[src/rtl/calc_sequencer.sv]
`default_nettype none
// ============================================================================
// Module   : calc_sequencer
// Purpose  : Command sequencer for the 8-bit calculator datapath. Commands
//            {ope, uas, a, b} are accepted on a valid/ready channel into an
//            in-order queue, issued one at a time to the external
//            combinational ALU mux, and the result is returned on a
//            valid/ready response channel with a range-error flag. The
//            sequencer owns the accumulator that feeds the ALU res input.
// Ports    : clk, rst (async, active-low)
//            cmd_valid/cmd_ready, cmd_ope[2:0], cmd_uas, cmd_a, cmd_b
//            alu_ope, alu_uas, alu_in1, alu_in2, alu_res -> ALU, alu_ans <- ALU
//            rsp_valid/rsp_ready, rsp_data, rsp_err
//            acc (accumulator), busy
// Revision : 1.0  initial release
// ============================================================================
module calc_sequencer #(
  parameter int DEPTH = 4,
  parameter int n     = 8
) (
  input  logic         clk,
  input  logic         rst,
  input  logic         cmd_valid,
  output logic         cmd_ready,
  input  logic [2:0]   cmd_ope,
  input  logic         cmd_uas,
  input  logic [n-1:0] cmd_a,
  input  logic [n-1:0] cmd_b,
  output logic [2:0]   alu_ope,
  output logic         alu_uas,
  output logic [n-1:0] alu_in1,
  output logic [n-1:0] alu_in2,
  output logic [n-1:0] alu_res,
  input  logic [n-1:0] alu_ans,
  output logic         rsp_valid,
  input  logic         rsp_ready,
  output logic [n-1:0] rsp_data,
  output logic         rsp_err,
  output logic [n-1:0] acc,
  output logic         busy
);

  localparam int c_AW = $clog2(DEPTH);
  localparam int c_CW = c_AW + 1;
  localparam logic [c_CW-1:0] c_DEPTH = c_CW'(DEPTH);
  // Largest in-range result, held at double width for the error compare.
  localparam logic [2*n-1:0] c_LIMIT = {{n{1'b0}}, {n{1'b1}}};

  localparam logic [1:0] c_IDLE  = 2'd0;
  localparam logic [1:0] c_ISSUE = 2'd1;
  localparam logic [1:0] c_RESP  = 2'd2;

  localparam logic [2:0] c_OP_ADD = 3'b001;
  localparam logic [2:0] c_OP_SUB = 3'b010;
  localparam logic [2:0] c_OP_MUL = 3'b011;

  // Queue storage and pointers
  logic [2:0]      r_mem_ope [DEPTH];
  logic            r_mem_uas [DEPTH];
  logic [n-1:0]    r_mem_a   [DEPTH];
  logic [n-1:0]    r_mem_b   [DEPTH];
  logic [c_AW-1:0] r_wptr;
  logic [c_AW-1:0] r_rptr;
  logic [c_CW-1:0] r_count;

  // Command register (the command currently being issued / answered)
  logic [1:0]      r_state;
  logic [2:0]      r_c_ope;
  logic            r_c_uas;
  logic [n-1:0]    r_c_a;
  logic [n-1:0]    r_c_b;
  logic [n-1:0]    r_acc;
  logic [n-1:0]    r_rsp_data;
  logic            r_rsp_err;

  logic            w_push;
  logic            w_pop;
  logic            w_have;
  logic            w_issue;
  logic [2*n-1:0]  w_a16;
  logic [2*n-1:0]  w_o16;
  logic            w_err;

  // Ready depends only on the registered count: a full queue refuses a
  // push even when the FSM pops in the same cycle.
  assign cmd_ready = (r_count < c_DEPTH);
  assign w_push    = cmd_valid & cmd_ready;
  assign w_have    = (r_count != '0);
  assign w_pop     = w_have & ((r_state == c_IDLE) |
                               ((r_state == c_RESP) & rsp_ready));
  assign w_issue   = (r_state == c_ISSUE);

  // Range check done in double width, independent of the ALU result.
  assign w_a16 = {{n{1'b0}}, r_c_a};
  assign w_o16 = {{n{1'b0}}, (r_c_uas ? r_acc : r_c_b)};

  always_comb begin
    w_err = 1'b0;
    case (r_c_ope)
      c_OP_ADD: w_err = ((w_a16 + w_o16) > c_LIMIT);
      c_OP_SUB: w_err = (w_a16 < w_o16);
      c_OP_MUL: w_err = ((w_a16 * w_o16) > c_LIMIT);
      default:  w_err = 1'b0;
    endcase
  end

  // ALU operands are only presented during ISSUE; zero otherwise.
  assign alu_ope = w_issue ? r_c_ope : 3'b000;
  assign alu_uas = w_issue ? r_c_uas : 1'b0;
  assign alu_in1 = w_issue ? r_c_a   : '0;
  assign alu_in2 = w_issue ? r_c_b   : '0;
  assign alu_res = r_acc;
  assign acc     = r_acc;

  assign rsp_valid = (r_state == c_RESP);
  assign rsp_data  = r_rsp_data;
  assign rsp_err   = r_rsp_err;
  assign busy      = (r_state != c_IDLE) | w_have;

  // Queue storage needs no reset: entries are only read when count says so.
  always_ff @(posedge clk) begin
    if (w_push) begin
      r_mem_ope[r_wptr] <= cmd_ope;
      r_mem_uas[r_wptr] <= cmd_uas;
      r_mem_a[r_wptr]   <= cmd_a;
      r_mem_b[r_wptr]   <= cmd_b;
    end
  end

  // Pointers and occupancy; pointers wrap naturally (DEPTH is a power of 2).
  always_ff @(posedge clk or negedge rst) begin
    if (!rst) begin
      r_wptr  <= '0;
      r_rptr  <= '0;
      r_count <= '0;
    end else begin
      if (w_push) r_wptr <= r_wptr + c_AW'(1);
      if (w_pop)  r_rptr <= r_rptr + c_AW'(1);
      case ({w_push, w_pop})
        2'b10:   r_count <= r_count + c_CW'(1);
        2'b01:   r_count <= r_count - c_CW'(1);
        default: r_count <= r_count;
      endcase
    end
  end

  // Sequencing FSM, command register, accumulator and response registers.
  always_ff @(posedge clk or negedge rst) begin
    if (!rst) begin
      r_state    <= c_IDLE;
      r_c_ope    <= 3'b000;
      r_c_uas    <= 1'b0;
      r_c_a      <= '0;
      r_c_b      <= '0;
      r_acc      <= '0;
      r_rsp_data <= '0;
      r_rsp_err  <= 1'b0;
    end else begin
      if (w_pop) begin
        r_c_ope <= r_mem_ope[r_rptr];
        r_c_uas <= r_mem_uas[r_rptr];
        r_c_a   <= r_mem_a[r_rptr];
        r_c_b   <= r_mem_b[r_rptr];
      end
      case (r_state)
        c_IDLE: begin
          if (w_have) r_state <= c_ISSUE;
        end
        c_ISSUE: begin
          // A range error still updates the accumulator with the wrapped value.
          r_acc      <= alu_ans;
          r_rsp_data <= alu_ans;
          r_rsp_err  <= w_err;
          r_state    <= c_RESP;
        end
        c_RESP: begin
          if (rsp_ready) r_state <= w_have ? c_ISSUE : c_IDLE;
        end
        default: r_state <= c_IDLE;
      endcase
    end
  end

endmodule
`default_nettype wire

[config.mk]
export PLATFORM = asap7
export DESIGN_NAME = calc_sequencer
export DESIGN_NICKNAME = d
export VERILOG_FILES = /design/src/rtl/calc_sequencer.sv
export SDC_FILE = /design/constraint.sdc
export NUM_CORES = 1
export LEC_CHECK = 0
export ABC_AREA = 1
export BUFFER_PORTS_ARGS = -buffer_cell BUFx2_ASAP7_75t_R
export CORE_ASPECT_RATIO = 0.75
export CORE_MARGIN = 1
export CORE_UTILIZATION = 60
export CORNER = BC
export CTS_BUF_LIST = BUFx8_ASAP7_75t_R BUFx16f_ASAP7_75t_R
export DETAILED_ROUTE_END_ITERATION = 7
export PLACE_DENSITY = 0.82
export SYNTH_ARGS = -nofsm -noshare
export SYNTH_HDL_FRONTEND = slang
export SYNTH_SLANG_ARGS = --single-unit
[constraint.sdc]
# times in ps, capacitances in fF
create_clock -name clk -period 1289 [get_ports clk]
set_input_delay 386.7 -clock clk [delete_from_list [all_inputs] [get_ports clk]]
set_output_delay 386.7 -clock clk [all_outputs]
set_load 3 [all_outputs]
Word-level counts from Yosys, hierarchy flattened
Memories as Yosys holds them, arrays and structs flattened. A register that Yosys moved wholly into a read port is not among the register bits. Index checks and enable logic that the tools add are counted.

Add/subtract/negate cells: 5. $mul: 1. Magnitude comparators: 4. Eq/ne operators: 9. Mux-type cells: 13. Bitwise gates (word level): 5. Reduce and logical (&&, ||, !) cells: 9.

Operators with widths (number): 2-to-1 mux 8 bit (3); > comparator 16 x 8 -> 1 bit (second input constant) (1); multiplier 8 x 8 -> 16 bit (1); adder 8 x 8 -> 9 bit (1); > comparator 9 x 8 -> 1 bit (second input constant) (1); less-than comparator 8 bit (1); equality test 3 x 2 -> 1 bit (second input constant) (2); one-hot mux 2 bit (3 select lines) (1); one-hot mux 3 bit (2 select lines) (1); adder 2 x 1 -> 2 bit (second input constant) (2); equality test 2 x 1 -> 1 bit (second input constant) (2); equality test 2 bit (second input constant) (2); zero test 1 bit (4); 2-to-1 mux 1 bit (4); 2-to-1 mux 2 bit (2); nonzero test 2 bit (2); adder 3 x 1 -> 3 bit (second input constant) (1); bitwise AND 1 bit (3); equality test 3 x 1 -> 1 bit (second input constant) (1); less-than comparator 3 bit (second input constant) (1); 2-to-1 mux 3 bit (1); one-hot mux 1 bit (3 select lines) (1); nonzero test 3 bit (1); subtractor 3 x 1 -> 3 bit (second input constant) (1); other kinds (5) (6).

Flip-flop bits (word level): 18. Memory bits (writable): 80. Input port bits: 32. Output and inout bits: 48. Memories kept: 4.

Memory list: r_mem_a (depth 4, bits a word 8, rd ports 1, clocked after Yosys merged registers in 1, wr ports 1, RTL line 60) `logic [n-1:0] r_mem_a [DEPTH];`; r_mem_b (depth 4, bits a word 8, rd ports 1, clocked after Yosys merged registers in 1, wr ports 1, RTL line 61) `logic [n-1:0] r_mem_b [DEPTH];`; r_mem_ope (depth 4, bits a word 3, rd ports 1, clocked after Yosys merged registers in 1, wr ports 1, RTL line 58) `logic [2:0] r_mem_ope [DEPTH];`; r_mem_uas (depth 4, bits a word 1, rd ports 1, clocked after Yosys merged registers in 1, wr ports 1, RTL line 59) `logic r_mem_uas [DEPTH];`.

Depth between registers and ports, before layout
Gate-level depths: netlist of the first run.

Depth in word-level cells: 6. Mapped depth: 24. Depth with buffers taken out: 23.

Worst setup path before layout of the first run
OpenSTA, ideal clock, no wires.

Kind: reg2out. Start point: register r_state[1]. End point: output port alu_in1[6]. Arrival: 151.0 ps. Slack: 751.3 ps. Stages on the path, launching flop included: 6. Path through: DFFASRHQNx1 > INVx1 > NOR2x1 > BUFx2 > INVx1 > NOR2x1.

Cells in the longest elaborated chain, start to end: 2.

RTL lines: from (decl) (RTL line 67) `logic [1:0] r_state;`; from (signal assigned) (RTL line 150) `r_state <= c_IDLE;`; from (signal assigned) (RTL line 167) `if (w_have) r_state <= c_ISSUE;`; from (signal assigned) (RTL line 174) `r_state <= c_RESP;`; equality test 2 x 1 -> 1 bit (RTL line 91) `assign w_issue = (r_state == c_ISSUE);`; 2-to-1 mux 8 bit (RTL line 110) `assign alu_in1 = w_issue ? r_c_a : '0;`; to (decl) (RTL line 31) `output logic [n-1:0] alu_in1,`.

No other way between the ends.

Worst setup path after layout of the first run
Same ends and word-level chain as after synthesis.

==> run summary, run 1 <==
• **sum of negative setup slack** 0 ps
• **worst-path cell chain** INVx1 -> NOR2x1 -> INVx1 -> NOR2x1 -> BUFx2
• **tightest slew margin relative to the limit** 19.0%
• **Die Outline Area** 253 um2
• **FF-to-FF Start** r_c_uas$_DFFE_PN0P_
• **endpoint class of the critical path** primary output
• **CP max FO** 23
• **most frequent cells in the layout** 138 x INVx1_ASAP7_75t_R, 108 x NOR2x1_ASAP7_75t_R, 104 x AO21x1_ASAP7_75t_R
• **width of the die** 18.0 um
• **proportion of synthesized chip area in sequential cells** 32.6%
• **depth of the CTS H-tree** 4
• **clock tree from TritonCTS** done
• **hold path startpoint** r_c_ope[1]$_DFFE_PN0P_
• **final weighted congestion of routability-driven global placement** 0.572
• **number of setup violations in the final report** 0
• **ys flop type** DFFHQNx1_ASAP7_75t_R
• **Worst Hold End** r_c_ope[1]$_DFFE_PN0P_
• **Clock transition at path regs** 9 ps
• **total number of vias** 8035
• **max_cap viols** 0
• **cells resized by post-CTS repair** 0
• **setup repair after global routing missed its margin** false
• **clock sink count** 118
• **clock tree buffer depth** 2
• **Synthesis Warnings** 1
• **internal reg-to-reg setup slack** 690 ps
• **number of primary I/O pins** 80
• **number of nets in the finished design** 1085
• **number of max-slew violations in the final report** 0
• **Async SR Flop Fraction** 32.2%
• **actual transition at the worst max-transition pin** 259 ps
• **library cells used by synthesis** 37
• **routed len/inst** 1.94 um
• **dpl hpwl** 1650 um
• **FF+latch count, synth** 118
• **Final min period** 677 ps
• **Top delay family on crit path** flip-flops
• **CORE AREA** 190 um2
• **vias per std cell** 7.14
• **number of inserted diodes** 0
• **insertion delay to the later sink of the worst-skew pair** 59 ps
• **total grt overflow** 0
• **launching element type of the critical path** flop
• **first-pass GRT wire length** 3600 um
• **CTS Buf Count** 17
• **class of the tightest hold or removal check** flop to flop
• **Hold Buf Count CTS** 0
• **first drt pass iteration count** 4
• **Die Y** 14.0 um
• **post-synth design cell area** 116 um2
• **run status** finished, final reports clean
• **relative area change from synthesis to final layout** 10.3%
• **Fin Clk Skew** 4.94 ps
• **post-route antenna net violation count** 0
• **CP peak stage delay** 90 ps
• **final routed wirelength across all metal layers** 2180 um
• **worst reg2reg path depth** 21
• **most common cell after layout, fill and taps aside** INVx1_ASAP7_75t_R
• **# DRC** 0
• **Site Rows** 44
• **Gate Count Post-Synth** 949
• **number of buffers inserted to repair setup after CTS** 0
• **class of the most critical setup path** flop to primary output
• **depth of the worst hold-timing path** 1
• **Syn Area/Cell** 0.122 um2
• **violation count after the first detailed-routing iteration** 155
• **clock root buffer** BUFx8_ASAP7_75t_R
• **number of failing hold endpoints at the final stage** 0
• **final period utilization** 52.5%
• **IO Port Bufs** 79
• **worst reg2reg endpoint** rsp_err$_DFFE_PN0P_
• **arrival time worst endpoint** 290 ps
• **starting density of the core** 61.0%
• **data required time of the critical path** 902 ps
• **fmax** 1480 MHz
• **slowest stage cell on the critical path** DFFASRHQNx1_ASAP7_75t_R
• **sum of buffers and inverters on the critical path** 3
• **share of cells above drive strength 1** 28.4%
• **global-route usage over all layers** 11.0%
• **number of global-route vias before repair** 7404
• **maximum number of pins on one net before global-route repair** 50
## flip-flops by register name, summed over array words and instances (netlist names)
name,flops
rsp_data,8
r_mem_uas,4
r_mem_b,32
r_wptr,2
r_mem_ope,12
r_c_ope,3
r_state,2
r_c_a,8
r_mem_a,32
rsp_err,1
r_c_b,8
r_c_uas,1
r_count,3
r_rptr,2
## worst max path at each step
stage	start	endpoint	slack [ps]	depth (start not counted)
3_5_place_dp	rsp_ready	r_c_a[3]$_DFFE_PN0P_	653	6
2_1_floorplan	r_state[1]$_DFFE_PN0P_	alu_in1[6]	751	5
5_1_grt	r_state[1]$_DFFE_PN0P_	alu_in1[6]	602	5
4_1_cts	r_state[1]$_DFFE_PN0P_	alu_in1[6]	614	5
6_report	r_state[1]$_DFFE_PN0P_	alu_in1[6]	612	5
3_3_place_gp	rsp_ready	r_c_a[3]$_DFFE_PN0P_	657	6
## metrics by stage
stage	setup slack [ps]	instance area [um2]	std cells	hold WS [ps]	utilization, %
after floorplan	751	117	986	36.9	-
after global placement	657	121	1094	38.2	63.9
after detailed placement	653	121	1094	39.6	63.9
after CTS	614	128	1125	39.8	67.3
after global routing	602	128	1125	40.5	67.3
final	612	128	1125	39.8	67.3
## Yosys cell counts (6+ instances only)
cell type	n	share of area [%]
AND2x2_ASAP7_75t_R	36	2.7
AND3x1_ASAP7_75t_R	35	2.6
AO21x1_ASAP7_75t_R	104	7.9
AO221x1_ASAP7_75t_R	13	1.6
AOI21x1_ASAP7_75t_R	23	2.3
AOI22x1_ASAP7_75t_R	6	0.76
BUFx2_ASAP7_75t_R	57	3.6
DFFASRHQNx1_ASAP7_75t_R	38	12
DFFHQNx1_ASAP7_75t_R	80	20
FAx1_ASAP7_75t_R	28	4.9
INVx1_ASAP7_75t_R	137	5.2
NAND2x1_ASAP7_75t_R	81	6.1
NAND2x2_ASAP7_75t_R	9	1.1
NOR2x1_ASAP7_75t_R	108	8.2
NOR2x2_ASAP7_75t_R	10	1.3
OA21x2_ASAP7_75t_R	74	6.5
OAI21x1_ASAP7_75t_R	31	3.1
XNOR2x2_ASAP7_75t_R	9	1.2
XOR2x2_ASAP7_75t_R	32	4.4
## routing by layer
metal	share of wire [%]	wire, um	vias to the layer above	GRT usage (%)
M7	0	0	-	0
M6	0	0	0	0
M5	2.0	43	0	2.00
M4	13	287	53	3.52
M3	45	989	521	20.2
M2	39	860	4386	28.1
M1	-	-	3075	-
## cell type report
cell class | count | area, um2
Tie cell | 38 | 1.66
Tap cell | 88 | 2.57
Multi-Input combinational cell | 626 | 67.0
Clock buffer | 18 | 5.48
Fill cell | 965 | 62.1
Timing Repair Buffer | 82 | 6.02
Sequential cell | 118 | 37.7
Clock inverter | 13 | 1.04
Inverter | 142 | 6.33
## worst reg2reg max path, delay by kind of cell, from the launching register on
family | cells | stage delay, ps
AOI/OAI and AO/OA | 3 | 35
xor gates and xnor gates | 2 | 67
adders and majority gates | 4 | 153
buffers and inverters | 5 | 83
DFF | 1 | 91
and+or+nand+nor | 7 | 155
## logic make-up after synthesis
group           Yosys count  share of synthesized area [%]
other cells               1                         0.0378
xor+xnor                 41                           5.68
flops                   118                           32.6
buf+inv                 204                           9.58
compound gates          264                           23.7
fa+ha+maj                29                           5.05
simple gates            292                           23.4
Power of run 1 is not shown: default switching activity piles up to over one toggle a cycle in this logic, so the estimate is an artifact.
==> run 2, diff against run 1 <==
- clock period: 1289 -> 690 ps (I/O delays scaled with it)
==> run summary, run 2 (synthesized netlist as in run 1, its figures left out) <==
• **depth of the worst hold-timing path** 1
• **internal reg-to-reg setup slack** 141 ps
• **design area** 130 um2
• **arrival time worst endpoint** 591 ps
• **total grt overflow** 0
• **dpl cell area** 122 um2
• **hold path startpoint** r_c_ope[1]$_DFFE_PN0P_
• **final weighted congestion of routability-driven global placement** 0.568
• **worst reg2reg endpoint** rsp_err$_DFFE_PN0P_
• **endpoint class of the critical path** flop
• **data required time of the critical path** 733 ps
• **M2 WL** 880 um
• **combined area of the multi-input logic cells** 67.0 um2
• **CORE AREA** 190 um2
• **Die Outline Area** 253 um2
• **relative area change from synthesis to final layout** 12.1%
• **area of all sequential standard cells** 37.7 um2
• **number of primary I/O pins** 80
• **number of failing hold endpoints at the final stage** 0
• **worst reg2reg path depth** 22
• **M4 global-route usage** 3.27%
• **Final Util** 68.4%
• **Clock transition at path regs** 10 ps
• **Worst Hold End** r_c_ope[1]$_DFFE_PN0P_
• **clock tree from TritonCTS** done
• **clock sink count** 118
• **violation count after the first detailed-routing iteration** 186
• **Fin Clk Skew** 9.17 ps
• **width of the die** 18.0 um
• **tightest slew margin relative to the limit** 17.5%
• **number of inserted diodes** 0
• **final routed wirelength across all metal layers** 2240 um
• **number of global-route vias before repair** 7494
• **max_cap viols** 0
• **post-route antenna net violation count** 0
• **most common cell after layout, fill and taps aside** INVx1_ASAP7_75t_R
• **FF-to-FF Start** r_c_uas$_DFFE_PN0P_
• **CTS Buf Count** 17
• **depth of the CTS H-tree** 4
• **clock root buffer** BUFx8_ASAP7_75t_R
• **IO Port Bufs** 79
• **FILL cells** 965
• **class of the most critical setup path** flop to flop
• **most utilized layer in the global route result** M2
• **cells resized by post-CTS repair** 0
• **M3 track demand over resource in global routing** 20.9%
• **routed len/inst** 1.98 um
• **actual transition at the worst max-transition pin** 264 ps
• **vias per std cell** 7.18
• **run status** finished, final reports clean
• **number of nets in the finished design** 1088
• **sum of negative setup slack** 0 ps
• **DR WL M4** 282 um
• **starting density of the core** 61.0%
• **Hold Buf Count CTS** 0
• **Final min period** 549 ps
• **Die Y** 14.0 um
• **maximum number of pins on one net before global-route repair** 50
• **M3 layer wire length in the routed design** 1030 um
• **global-route usage over all layers** 11.2%
• **first-pass GRT wire length** 3660 um
• **Site Rows** 44
• **registers with the highest flip-flop counts** r_mem_a (32), r_mem_b (32), r_mem_ope (12)
• **# DRC** 0
• **clock tree buffer depth** 2
• **insertion delay to the later sink of the worst-skew pair** 62 ps
• **number of max-slew violations in the final report** 0
• **setup repair after global routing missed its margin** false
• **dpl hpwl** 1640 um
• **number of buffers inserted to repair setup after CTS** 0
• **CP max FO** 12
• **number of setup violations in the final report** 0
• **fmax** 1820 MHz
• **share of cells above drive strength 1** 28.7%
• **launching element type of the critical path** flop
• **final period utilization** 79.5%
• **first drt pass iteration count** 4
• **GR Util M2** 28.1%
• **most frequent cells in the layout** 137 x INVx1_ASAP7_75t_R, 108 x NOR2x1_ASAP7_75t_R, 104 x AO21x1_ASAP7_75t_R
• **total number of vias** 8106
• **class of the tightest hold or removal check** flop to flop
-- run 2: cell types whose count changed in the layout (fill, tap and decap cells not counted) --
cell	change
BUFx3_ASAP7_75t_R	+3
CKINVDCx6p67_ASAP7_75t_R	+3
INVx5_ASAP7_75t_R	-2
BUFx8_ASAP7_75t_R	-1
BUFx16f_ASAP7_75t_R	+3
INVx2_ASAP7_75t_R	-2
INVx6_ASAP7_75t_R	+1
INVx3_ASAP7_75t_R	-1
CKINVDCx5p33_ASAP7_75t_R	+1
INVx1_ASAP7_75t_R	-1
-- run 2: worst max-delay path: stages (launching register included) --
cell,delay (ps)
DFFASRHQNx1_ASAP7_75t_R,39
BUFx3_ASAP7_75t_R,30
INVx5_ASAP7_75t_R,18
NOR2x1_ASAP7_75t_R,15
NOR2x1_ASAP7_75t_R,40
NOR2x1_ASAP7_75t_R,25
FAx1_ASAP7_75t_R,35
INVx1_ASAP7_75t_R,13
FAx1_ASAP7_75t_R,28
INVx1_ASAP7_75t_R,14
FAx1_ASAP7_75t_R,39
INVx1_ASAP7_75t_R,12
FAx1_ASAP7_75t_R,47
XOR2x2_ASAP7_75t_R,38
AND2x2_ASAP7_75t_R,19
AND4x1_ASAP7_75t_R,20
INVx1_ASAP7_75t_R,8
OAI21x1_ASAP7_75t_R,15
XOR2x2_ASAP7_75t_R,28
NOR2x1_ASAP7_75t_R,10
NAND3x1_ASAP7_75t_R,14
OAI21x1_ASAP7_75t_R,9
AOI21x1_ASAP7_75t_R,9
-- run 2: worst max-delay path by stage --
stage / slack, ps / cells after the start / endpoint / from
2_1_floorplan: 177 / 22 / rsp_err$_DFFE_PN0P_ / r_c_uas$_DFFE_PN0P_
3_3_place_gp: 157 / 22 / rsp_err$_DFFE_PN0P_ / r_c_uas$_DFFE_PN0P_
3_5_place_dp: 149 / 22 / rsp_err$_DFFE_PN0P_ / r_c_uas$_DFFE_PN0P_
4_1_cts: 144 / 22 / rsp_err$_DFFE_PN0P_ / r_c_uas$_DFFE_PN0P_
5_1_grt: 117 / 22 / rsp_err$_DFFE_PN0P_ / r_c_uas$_DFFE_PN0P_
6_report: 141 / 22 / rsp_err$_DFFE_PN0P_ / r_c_uas$_DFFE_PN0P_
-- run 2: through the flow --
step	instances	hold WS [ps]	setup slack, ps
6_report	1129	39.2	141
5_1_grt	1129	41.0	117
4_1_cts	1129	39.3	144
3_5_place_dp	1097	39.0	149
3_3_place_gp	1097	38.5	157
2_1_floorplan	986	36.9	177
-- run 2: final cells by class --
class / instances / area share [%]
inverter: 142 / 4.87
multi-input combinational: 626 / 51.6
tie: 38 / 1.28
sequential: 118 / 29.0
clock buffer: 20 / 4.83
clock inverter: 12 / 1.61
tap: 88 / 1.98
timing repair buffer: 85 / 4.84
-- run 2: routing by layer --
metal / share of wire [%] / up-vias
M2: 39 / 4417
M3: 46 / 540
M1: - / 3082
M4: 13 / 67
M5: 2.1 / 0
M6: 0 / 0
M7: 0 / -
Power of run 2 is left out for the same reason.
